[src/rtl/piso_shift_tx_if.sv]
// Handshake and serial-output bundle for the parallel-in/serial-out transmitter.
// The master side supplies words; the slave side is the transmitter itself.
interface piso_shift_tx_if #(
    parameter int WIDTH = 8
);
    logic [WIDTH-1:0] din;
    logic             load;
    logic             ready;
    logic             sout;
    logic             sout_bar;
    logic             busy;
    logic             done;

    modport master (
        output din, load,
        input  ready, sout, sout_bar, busy, done
    );

    modport slave (
        input  din, load,
        output ready, sout, sout_bar, busy, done
    );
endinterface

[src/rtl/piso_shift_tx.sv]
// Parallel-in/serial-out transmitter: captures a WIDTH-bit word on load and
// shifts it out one bit per clock, MSB or LSB first, with a done pulse at the end.
//
// state | meaning
// IDLE  | waiting for load; ready high, sout parked at 0
// SHIFT | frame bits on sout, one per cycle; load ignored
module piso_shift_tx #(
    parameter int WIDTH     = 8,
    parameter bit MSB_FIRST = 1'b1
) (
    input logic             clk,
    input logic             rst,
    piso_shift_tx_if.slave  bus
);
    typedef enum logic {IDLE, SHIFT} state_t;

    localparam int             CW   = $clog2(WIDTH);
    localparam logic [CW-1:0]  LAST = CW'(WIDTH - 1);

    state_t           state;
    logic [CW-1:0]    cnt;
    logic [WIDTH-1:0] shreg;
    logic             sout_q;
    logic             sout_bar_q;
    logic             busy_q;
    logic             done_q;
    logic             ready_q;

    logic [WIDTH-1:0] src;
    logic [WIDTH-1:0] rest;
    logic             head;

    // The same head/remainder split serves both the capture edge and every shift edge.
    always_comb begin
        src  = (state == IDLE) ? bus.din : shreg;
        head = 1'b0;
        rest = '0;
        if (MSB_FIRST) begin
            head = src[WIDTH-1];
            rest = {src[WIDTH-2:0], 1'b0};
        end else begin
            head = src[0];
            rest = {1'b0, src[WIDTH-1:1]};
        end
    end

    always_ff @(posedge clk or posedge rst) begin
        if (rst) begin
            state      <= IDLE;
            cnt        <= '0;
            shreg      <= '0;
            sout_q     <= 1'b0;
            sout_bar_q <= 1'b1;
            busy_q     <= 1'b0;
            done_q     <= 1'b0;
            ready_q    <= 1'b1;
        end else begin
            case (state)
                IDLE: begin
                    done_q <= 1'b0;
                    if (bus.load) begin
                        state      <= SHIFT;
                        cnt        <= '0;
                        shreg      <= rest;
                        sout_q     <= head;
                        sout_bar_q <= ~head;
                        busy_q     <= 1'b1;
                        ready_q    <= 1'b0;
                    end
                end
                SHIFT: begin
                    if (cnt == LAST) begin
                        state      <= IDLE;
                        cnt        <= '0;
                        shreg      <= '0;
                        sout_q     <= 1'b0;
                        sout_bar_q <= 1'b1;
                        busy_q     <= 1'b0;
                        done_q     <= 1'b1;
                        ready_q    <= 1'b1;
                    end else begin
                        cnt        <= cnt + 1'b1;
                        shreg      <= rest;
                        sout_q     <= head;
                        sout_bar_q <= ~head;
                    end
                end
                default: begin
                    state   <= IDLE;
                    ready_q <= 1'b1;
                    busy_q  <= 1'b0;
                end
            endcase
        end
    end

    assign bus.sout     = sout_q;
    assign bus.sout_bar = sout_bar_q;
    assign bus.busy     = busy_q;
    assign bus.done     = done_q;
    assign bus.ready    = ready_q;
endmodule

[src/flat_wrapper.sv]
// flat-port wrapper written by rule: the top's interface ports become plain ports
module piso_shift_tx_flat 
#(
    parameter int WIDTH     = 8,
    parameter bit MSB_FIRST = 1'b1
)
  (clk, rst, bus_din, bus_load, bus_ready, bus_sout, bus_sout_bar, bus_busy, bus_done);
  piso_shift_tx_if #(.WIDTH(WIDTH)) bus_i ();
  input logic clk;
  input logic rst;
  input wire logic [$bits(bus_i.din)-1:0] bus_din;
  input wire logic [$bits(bus_i.load)-1:0] bus_load;
  output wire logic [$bits(bus_i.ready)-1:0] bus_ready;
  output wire logic [$bits(bus_i.sout)-1:0] bus_sout;
  output wire logic [$bits(bus_i.sout_bar)-1:0] bus_sout_bar;
  output wire logic [$bits(bus_i.busy)-1:0] bus_busy;
  output wire logic [$bits(bus_i.done)-1:0] bus_done;
  assign bus_i.din = bus_din;
  assign bus_i.load = bus_load;
  assign bus_ready = bus_i.ready;
  assign bus_sout = bus_i.sout;
  assign bus_sout_bar = bus_i.sout_bar;
  assign bus_busy = bus_i.busy;
  assign bus_done = bus_i.done;
  piso_shift_tx #(.WIDTH(WIDTH), .MSB_FIRST(MSB_FIRST)) u_core (.clk(clk), .rst(rst), .bus(bus_i));
endmodule
[config.mk]
export PLATFORM = ihp-sg13g2
export DESIGN_NAME = piso_shift_tx_flat
export DESIGN_NICKNAME = d
export VERILOG_FILES = /design/src/rtl/piso_shift_tx_if.sv /design/src/rtl/piso_shift_tx.sv /design/src/flat_wrapper.sv
export SDC_FILE = /design/constraint.sdc
export NUM_CORES = 1
export LEC_CHECK = 0
export BUFFER_PORTS_ARGS = -buffer_cell sg13g2_buf_1
export CAP_MARGIN = 40
export CORE_UTILIZATION = 35
export DETAILED_ROUTE_END_ITERATION = 10
export GPL_TIMING_DRIVEN = 0
export PLACE_DENSITY = 0.56
export SKIP_CTS_REPAIR_TIMING = 1
export SLEW_MARGIN = 20
export SYNTH_ARGS = -nofsm -noshare
export SYNTH_HDL_FRONTEND = slang
export SYNTH_SLANG_ARGS = --single-unit
[constraint.sdc]
create_clock -name clk -period 0.95 [get_ports clk]
set_input_delay 0.1425 -clock clk [delete_from_list [all_inputs] [get_ports clk]]
set_output_delay 0.1425 -clock clk [all_outputs]
set_load 0.02 [all_outputs]
# Yosys cells after proc, flatten, opt, wreduce, memory -nomap -nowiden
# Index checks and enable logic that the tools add are counted.
totals:
  regBits: 17
  out_inout_bits: 5
  elab_cells: 38
classes:
  addsub: 1
  eq_ne: 3
  mux: 23
  bitwise_logic: 2
  n_reduce_logical: 1
ops:
  columns: ["op", "n"]
  rows:
  - ["two-way mux 8 bit", 3]
  - ["one-hot mux 8 bit (2 select lines)", 1]
  - ["one-hot mux 1 bit (2 select lines)", 6]
  - ["two-way mux 1 bit", 10]
  - ["two-way mux 3 bit", 2]
  - ["one-hot mux 3 bit (2 select lines)", 1]
  - ["inequality test 2 bit (second input constant)", 2]
  - ["adder 3 x 1 -> 3 bit (second input constant)", 1]
  - ["equality test 3 bit (second input constant)", 1]
  - ["NOT 1 bit", 2]
  - ["AND reduction 2 bit", 1]

# Longest topological paths before layout
# Gate-level depths: netlist (run 1).
logic_depth:
  depth_word: 4
  ltp_mapped: 4

# Least setup slack after synthesis (run 1)
# OpenSTA, ideal clock, no wires.
synth_timing:
  path_kind: "register to register"
  from: "register u_core.cnt[0]"
  to: "register u_core.done_q, in the netlist u_core.bus.done"
  setup_ps: 116
  arrival_time_ps: 513
  slack_ps: 321
  stages_incl_launch_ff: 5
  path_buffers: 1
  path_cell_list: "dfrbpq_1 nand3_1 buf_4 nand2b_1 and2_1"
synth_via:
  elab_chain_len: 2
synth_rtl:
  columns: ["element", "line_no", "rtl"]
  rows:
  - ["from (decl)", "piso_shift_tx.sv:21", "logic [CW-1:0] cnt;"]
  - ["from (signal assigned)", "piso_shift_tx.sv:82", "cnt <= cnt + 1'b1;"]
  - ["equality test 3 bit", "piso_shift_tx.sv:72", "if (cnt == LAST) begin"]
  - ["inequality test 2 bit (no line)", null, null]
  - ["to (signal assigned)", "piso_shift_tx.sv:55", "done_q <= 1'b0;"]
  - ["to (signal assigned)", "piso_shift_tx.sv:60", "done_q <= 1'b0;"]
  - ["to (signal assigned)", "piso_shift_tx.sv:79", "done_q <= 1'b1;"]
  - ["to (decl)", "piso_shift_tx.sv:26", "logic done_q;"]
# No other way between the ends.
# A chain may end at the register's enable or synchronous reset.

# Final worst setup path (run 1)
layout_timing:
  from: "register u_core.cnt[0]"
  to: "register u_core.sout_q, in the netlist u_core.bus.sout"
layout_via:
  elab_chain_len: 3
layout_rtl:
  columns: ["element", "line_no", "rtl"]
  rows:
  - ["equality test 3 bit", "piso_shift_tx.sv:72", null]
  - ["two-way mux 1 bit", "piso_shift_tx.sv:72", null]
  - ["one-hot mux 1 bit (2 select lines)", "piso_shift_tx.sv:58", "case (state)"]
  - ["to (signal assigned)", "piso_shift_tx.sv:65", "sout_q <= head;"]
  - ["to (signal assigned)", "piso_shift_tx.sv:76", "sout_q <= 1'b0;"]
  - ["to (signal assigned)", "piso_shift_tx.sv:84", "sout_q <= head;"]
  - ["to (decl)", "piso_shift_tx.sv:23", "logic sout_q;"]
# No other way between the ends.

==> qor.yml, run 1 <==
outcome:
  status: "finished clean"
synthesis:
  netlist_area_um2: 1392
  synthTopCellsByCount: "dfrbpq_1 (16), o21ai_1 (11), a21oi_1 (10)"
  synth_most_common_cell: "dfrbpq_1"
  syn-num-nets: 92
  synth.area.top_cells: "dfrbpq_1 (56%), o21ai_1 (7.2%), a21oi_1 (6.5%)"
  syn_inst: 81
  ys_seq_area_share_pct: 56.32
  synth-seq-cells: 16
  ys_types: 15
  yosys_warnings: 1
  synthFlopType: "dfrbpq_1"
  yosysTopAreaCellShare_pct: 56.32
  avgSynthCellArea_um2: 17.18
  synth.largest_area_cell: "dfrbpq_1"
setup_path:
  crit_fanout: 8
  arrival_ns: 0.89
  cp_num_buf_inv: 2
  crit_path_frequent_cell: "nand3_1"
  cp_cell_sequence: "nand3_1 > buf_4 > buf_2 > nand3_1 > o21ai_1"
  crit_family: "flip-flops"
  rrSetupSlack_ns: 0.12
  cp-end-kind: "flop"
  crit_path_start_kind: "flop"
  cp_slowest_stage_delay_ns: 0.23
  worstPathRequired_ns: 1.00
  path_class: "flop to flop"
  cp_slowest_cell: "dfrbpq_1"
grt:
  antenna_found_initial: 0
  grt_usage_pct: 4.217
  grt_max_degree: 9
  grt_pass1_wl_um: 4082
  grt_pass1_vias: 672
  grt_overflow: 0
timing:
  relSlewSlack_pct: 90.57
  fmax_ghz: 1.199
  setup_slack_ns: 0.1158
  drv_fanout: 0
  skew_ns: 0.005569
  finalMaxSlewViolations: 0
  min_period_ns: 0.8342
  tightest_slew_ns: 0.2365
  hold_viol: 0
  grt_setup_unrepaired: "false"
  setup_viol: 0
  fin_setup_tns_ns: 0
  final.period_utilization_pct: 87.81
run:
  max-cap-violations: 0
layout:
  fin_nets: 120
  final-seq-area_um2: 783.8
  drive_above_1_share_pct: 12.15
  num-fill-cells: 245
  multi_input_area_um2: 491.7
  n_antenna_cell: 0
  syn2layout_area_growth_pct: 14.34
pwr:
  p_sw_mw: 0.5240
  pwr-share-clk_pct: 11.7
  totalPowerFinal_mw: 2.141
  p_seq_share_pct: 62.2
  p_per_area_nw_per_um2: 1346
  switching_share_pct: 24.47
  internal_power_mw: 1.617
  pwr-share-comb_pct: 26.1
  ir_worst_vdd_uv: 8527
  p_leak_nw: 140.7
clocking:
  clock-root-buffer: "buf_2"
  path_clk_slew_ns: 0.05
  cts.htree.levels: 2
  cts_buffers: 5
  cts_tree: "done"
  clock_latency_ns: 0.19
  cts_sinks: 16
  ctsLongestPathBuffers: 2
detailed_routing:
  drt_wl_total_um: 2399
  wl_metal2_um: 1345
  drc: 0
  firstDrtPassIters: 4
  avgViaCountPerCell: 5.701
  post_drt_wl_per_cell_um: 22.42
  drtAntennaViolNets: 0
  vias: 610
  wl_metal4_um: 15
  drt_iter0_drc: 60
  dr_wl_metal3_um: 1038
placement:
  dp_worst_setup_slack_ns: 0.07160
  port_buffers: 14
  hpwl_um: 1815
  gp_congestion: 0.4705
die:
  io_pins: 16
  initial_utilization_pct: 36.88
  row_count: 16
  die_w_um: 98.06
  core_um2: 3774
  die_area_um2: 9615
  n_tap_cell: 0
  die_h_um: 98.06
min_path:
  min_path_type: "input pin to flop"
==> flip-flops by register name (all words and copies together) (netlist names) <==
register and cells:
u_core.shreg 7, u_core.bus.sout_bar 1, u_core.bus.ready 1, u_core.bus.busy 1, u_core.bus.sout 1, u_core.state 1, u_core.bus.done 1, u_core.cnt 3
==> final cells by class <==
type                    instances  share of cell area [%]
plain buffers                   6                   5.929
multi-input cells              55                   30.90
repair buffers                 21                   9.692
clock buffers                   5                   2.851
inverters                       4                   1.368
flip-flops and latches         16                   49.26
==> tightest hold or removal path, delay by kind of cell <==
family / cells / cell delay (ns)
compound gates: 1 / 0.05
buf+inv: 1 / 0.05
simple gates: 1 / 0.03
==> placed cells by master (no fill, tap or decap) <==
master	instances
a21o_1	1
a21oi_1	10
and2_1	1
buf_1	20
buf_2	8
buf_4	2
buf_8	2
dfrbpq_1	16
inv_1	4
nand2_1	9
nand2b_1	3
nand3_1	8
nand4_1	2
nor2_2	1
nor2b_1	9
o21ai_1	11
==> cell families (layout without fill, tap and decap cells) <==
kind of cell	count (synthesis)	after routing	share of synthesized area [%]
compound gates	22	22	14.60
buf+inv	10	36	8.344
simple gates	33	33	20.73
flops	16	16	56.32
==> final timing paths <==
| path | start | endpoint | cells after the start |
|---|---|---|---|
| worst max-delay path | u_core.cnt[0] | u_core.bus.sout | 5 |
| max in group asynchronous | rst | u_core.bus.sout_bar | 3 |
| min in group asynchronous | rst | u_core.state | 3 |
| worst min register to register | u_core.bus.busy | u_core.bus.busy | 2 |
| worst min-delay path | bus_din[0] | u_core.shreg[1] | 3 |
| worst max register to register | u_core.cnt[0] | u_core.bus.sout | 5 |
==> per-stage QoR <==
step                      util [%]  std cells  instance area [µm²]  hold WS (ns)
after floorplan                  -         81                 1392        0.2465
after global routing         42.16        107                 1591        0.1048
final                        42.16        107                 1591        0.1217
after global placement       39.57         95                 1493        0.2718
after detailed placement     40.91        102                 1544        0.2752
after CTS                    42.12        107                 1589        0.1162
==> layer usage <==
metal | track usage, % | share of wire (%)
Metal2 | 11.04 | 56
Metal3 | 6.422 | 43
Metal4 | 0 | 0.63
Metal5 | 0 | 0
==> power groups by stage <==
stage	Clock, mW	Combinational (mW)	Sequential, mW
2_1_floorplan	0	0.400	1.35
3_3_place_gp	0	0.535	1.34
3_5_place_dp	0	0.562	1.35
4_1_cts	0.256	0.564	1.34
5_1_grt	0.283	0.640	1.35
6_report	0.250	0.558	1.33
(Power assumes the default switching activity.)
==> inputs of run 2 (changes only) <==
--- a/config.mk
+++ b/config.mk
@@ -7,10 +7,12 @@
 export LEC_CHECK = 0
 export BUFFER_PORTS_ARGS = -buffer_cell sg13g2_buf_1
 export CAP_MARGIN = 40
+export CELL_PAD_IN_SITES_DETAIL_PLACEMENT = 1
+export CELL_PAD_IN_SITES_GLOBAL_PLACEMENT = 1
 export CORE_UTILIZATION = 35
 export DETAILED_ROUTE_END_ITERATION = 10
 export GPL_TIMING_DRIVEN = 0
-export PLACE_DENSITY = 0.56
+export PLACE_DENSITY = 0.68
 export SKIP_CTS_REPAIR_TIMING = 1
 export SLEW_MARGIN = 20
 export SYNTH_ARGS = -nofsm -noshare
==> run 2 against run 1 <==
Against the previous run: clock power hardly changed; first-iteration DRC count decreased by 82%; highest routed layer unchanged; largest cell class unchanged; final cell count unchanged; largest power group unchanged.
==> qor.yml, run 2 (synthesis gave the netlist of run 1 again) <==
outcome:
  status: "finished clean"
run:
  max-cap-violations: 0
setup_path:
  crit_path_start_kind: "flop"
  path_class: "flop to flop"
  arrival_ns: 0.92
  worstPathRequired_ns: 1.02
  crit_fanout: 8
  rrSetupSlack_ns: 0.09
  cp-end-kind: "flop"
layout:
  fin_cells: 107
  largest_register_ff_count: 7
  num-fill-cells: 280
  largest-register: "u_core.shreg"
  drive_above_1_share_pct: 11.21
  syn2layout_area_growth_pct: 14.21
  n_antenna_cell: 0
  reg_top3: "u_core.shreg (7), u_core.cnt (3)"
  final_common_cell: "buf_1"
  multi_input_area_um2: 491.7
  utilization_pct: 42.12
  fin_nets: 120
  final-seq-area_um2: 783.8
  final_cell_mix: "buf_1 (21), dfrbpq_1 (16), o21ai_1 (11)"
die:
  die_h_um: 98.06
  n_tap_cell: 0
  die_area_um2: 9615
  initial_utilization_pct: 36.88
  core_um2: 3774
  io_pins: 16
  die_w_um: 98.06
  row_count: 16
clocking:
  clock_latency_ns: 0.18
  cts_buffers: 5
  ctsLongestPathBuffers: 2
  clock-root-buffer: "buf_2"
  cts.htree.levels: 2
  cts_tree: "done"
  path_clk_slew_ns: 0.05
  cts_sinks: 16
detailed_routing:
  drtAntennaViolNets: 0
  post_drt_wl_per_cell_um: 23.23
  wl_metal2_um: 1379
  drc: 0
  vias: 618
  wl_metal4_um: 32
  avgViaCountPerCell: 5.776
  drt_wl_total_um: 2486
  dr_wl_metal3_um: 1074
  firstDrtPassIters: 4
  drt_iter0_drc: 11
pwr:
  ir_worst_vdd_uv: 6754
  p_per_area_nw_per_um2: 1352
  p_leak_nw: 132.4
grt:
  grt_pass1_wl_um: 3996
  grt_overflow: 0
  antenna_found_initial: 0
  grt_pass1_vias: 659
  grt_usage_pct: 4.105
  grt_max_degree: 9
timing:
  skew_ns: 0.004034
  grt_setup_unrepaired: "false"
  final.period_utilization_pct: 90.18
  drv_fanout: 0
  relSlewSlack_pct: 90.83
  setup_slack_ns: 0.09332
  tightest_slew_ns: 0.2300
  setup_viol: 0
  fin_setup_tns_ns: 0
  min_period_ns: 0.8567
  finalMaxSlewViolations: 0
  fmax_ghz: 1.167
  holdWs_ns: 0.1254
  hold_viol: 0
placement:
  gp_congestion: 0.4709
  dp_worst_setup_slack_ns: 0.09830
  dpl.cell_count: 102
  hpwl_um: 1932
  port_buffers: 14
min_path:
  min_path_type: "input pin to flop"
## run 2: power breakdown
group / total, mW / switching [mW] / internal, mW
combinational: 0.564 / 0.291 / 0.273
sequential: 1.33 / 0.0966 / 1.24
clock: 0.250 / 0.146 / 0.104
total: 2.15 / 0.533 / 1.62
## run 2: layer usage
| metal | GRT usage (%) | up-vias | share of wire, % |
|---|---|---|---|
| Metal5 | 0 | - | 0 |
| Metal4 | 0 | 0 | 1.3 |
| Metal3 | 6.576 | 8 | 43 |
| Metal2 | 10.31 | 274 | 55 |
| Metal1 | - | 336 | - |
## run 2: final timing paths
kind,startpoint,end,cells past startpoint
worst max-delay path,u_core.cnt[0],u_core.bus.done,5
worst min-delay path,bus_din[0],u_core.shreg[1],3
worst max register to register,u_core.cnt[0],u_core.bus.done,5
worst min register to register,u_core.bus.busy,u_core.bus.busy,2
max in group asynchronous,rst,u_core.bus.sout,3
min in group asynchronous,rst,u_core.bus.done,3
## run 2: cell type report
cell class                 instances  area share, %
sequential                        16          49.32
multi-input combinational         55          30.94
timing repair buffer              21          9.589
buffer                             6          5.936
clock buffer                       5          2.854
inverter                           4          1.370
## run 2: stage by stage
| step | cell area (µm²) | total power [mW] |
|---|---|---|
| 6_report | 1589 | 2.149 |
| 3_3_place_gp | 1493 | 1.878 |
| 4_1_cts | 1589 | 2.170 |
| 5_1_grt | 1589 | 2.275 |
| 2_1_floorplan | 1392 | 1.751 |
| 3_5_place_dp | 1544 | 1.920 |
## run 2: worst max-delay path, cell delays in order, from the launching register on
cell      delay (ns)
dfrbpq_1        0.25
nand3_1         0.11
buf_4           0.09
buf_1           0.13
nand2b_1        0.07
and2_1          0.09
==> inputs of run 3 (changes only) <==
--- a/config.mk
+++ b/config.mk
@@ -12,7 +12,7 @@
 export CORE_UTILIZATION = 35
 export DETAILED_ROUTE_END_ITERATION = 10
 export GPL_TIMING_DRIVEN = 0
-export PLACE_DENSITY = 0.68
+export PLACE_DENSITY_LB_ADDON = 0.1
 export SKIP_CTS_REPAIR_TIMING = 1
 export SLEW_MARGIN = 20
 export SYNTH_ARGS = -nofsm -noshare
==> run 3 against run 2 <==
Against the previous run: sequential power is essentially flat; fmax shrank 0.69%; final cell count is the same; clock-buffer cell count is the same; design area grew 0.11%; critical path depth is the same; first-iteration DRC count grew to 3.2 times the previous value; register-to-register slack is essentially flat; total power grew 0.32%; largest cell class unchanged.
==> qor.yml, run 3 (synthesis gave the netlist of run 1 again) <==
clocking:
  clock-root-buffer: "buf_2"
  cts_sinks: 16
  path_clk_slew_ns: 0.05
  cts.htree.levels: 2
  cts_tree: "done"
  clock_latency_ns: 0.19
  cts_buffers: 5
  ctsLongestPathBuffers: 2
detailed_routing:
  wl_metal2_um: 1533
  firstDrtPassIters: 4
  drc: 0
  avgViaCountPerCell: 5.813
  dr_wl_metal3_um: 1101
  vias: 622
  post_drt_wl_per_cell_um: 24.77
  drt_wl_total_um: 2650
  drt_iter0_drc: 35
  wl_metal4_um: 15
  drtAntennaViolNets: 0
min_path:
  min_from: "bus_din[0]"
  hold_end: "u_core.shreg[1]"
  min_path_type: "input pin to flop"
  holdPathStages: 3
timing:
  tightest_slew_ns: 0.2373
  fin_setup_tns_ns: 0
  skew_ns: 0.005847
  holdWs_ns: 0.1235
  min_period_ns: 0.8626
  finalMaxSlewViolations: 0
  grt_setup_unrepaired: "false"
  relSlewSlack_pct: 90.54
  drv_fanout: 0
  fmax_ghz: 1.159
  setup_viol: 0
  hold_viol: 0
  final.period_utilization_pct: 90.80
layout:
  fin_nets: 120
  drive_above_1_share_pct: 12.15
  largest_register_ff_count: 7
  final_common_cell: "buf_1"
  reg_top3: "u_core.shreg (7), u_core.cnt (3)"
  largest-register: "u_core.shreg"
  syn2layout_area_growth_pct: 14.34
  n_antenna_cell: 0
  final_cell_mix: "buf_1 (20), dfrbpq_1 (16), o21ai_1 (11)"
setup_path:
  crit_fanout: 8
  worstPathRequired_ns: 1.01
  path_class: "flop to flop"
  rrSetupSlack_ns: 0.09
  rr_startpoint: "u_core.state"
  worstRegToRegCells: 5
  cp-end-kind: "flop"
  crit_path_start_kind: "flop"
  arrival_ns: 0.92
  timing.rr.end: "u_core.bus.sout"
grt:
  grt_overflow: 0
  antenna_found_initial: 0
  grt_max_degree: 9
  grt_pass1_vias: 676
  grt_pass1_wl_um: 4262
  grt_usage_pct: 4.485
die:
  n_tap_cell: 0
  row_count: 16
  io_pins: 16
  core_um2: 3774
  die_h_um: 98.06
  die_w_um: 98.06
  die_area_um2: 9615
  initial_utilization_pct: 36.88
pwr:
  p_leak_nw: 132.0
  ir_worst_vdd_uv: 3944
  p_per_area_nw_per_um2: 1355
outcome:
  status: "finished clean"
placement:
  hpwl_um: 1966
  port_buffers: 14
  gp_congestion: 0.4542
run:
  max-cap-violations: 0
run 3: how the worst max path moves through the flow:
stage          slack, ns  cells past startpoint           from               to
4_1_cts             0.02                      5  u_core.cnt[0]  u_core.bus.sout
6_report            0.09                      5   u_core.state  u_core.bus.sout
3_5_place_dp        0.05                      5  u_core.cnt[0]  u_core.bus.sout
5_1_grt             0.03                      5  u_core.cnt[1]  u_core.bus.sout
3_3_place_gp        0.15                      2            rst  u_core.shreg[4]
2_1_floorplan       0.32                      4  u_core.cnt[0]  u_core.bus.done
run 3: routing by layer:
metal,part of all wire (%),GRT usage [%],vias up
Metal4,0.57,0,0
Metal5,0,0,-
Metal2,58,12.60,280
Metal3,42,6.190,5
Metal1,-,-,337
run 3: per-stage QoR:
step	area (µm²)	utilization, %	power [mW]	cells	setup slack (ns)
6_report	1591	42.16	2.156	107	0.08736
5_1_grt	1591	42.16	2.291	107	0.02624
4_1_cts	1589	42.12	2.173	107	0.02048
3_5_place_dp	1544	40.91	1.919	102	0.05476
3_3_place_gp	1493	39.57	1.887	95	0.1461
2_1_floorplan	1392	-	1.751	81	0.3205
run 3: power by group:
part,internal (mW),switching [mW],total (mW)
Sequential,1.24,0.0980,1.34
Combinational,0.275,0.289,0.564
Clock,0.104,0.152,0.256
run 3: final cells by class:
type | instances | area, µm²
Multi-Input combinational cell | 55 | 491.7
Clock buffer | 5 | 45.36
Fill cell | 279 | 2183
Inverter | 4 | 21.77
Buffer | 6 | 94.35
Sequential cell | 16 | 783.8
Timing Repair Buffer | 21 | 154.2
run 3: worst max-delay path, cell delays in order, from the launching register on:
cell	delay (ns)
dfrbpq_1	0.20
buf_8	0.08
buf_8	0.07
buf_1	0.16
nand3_1	0.15
o21ai_1	0.07
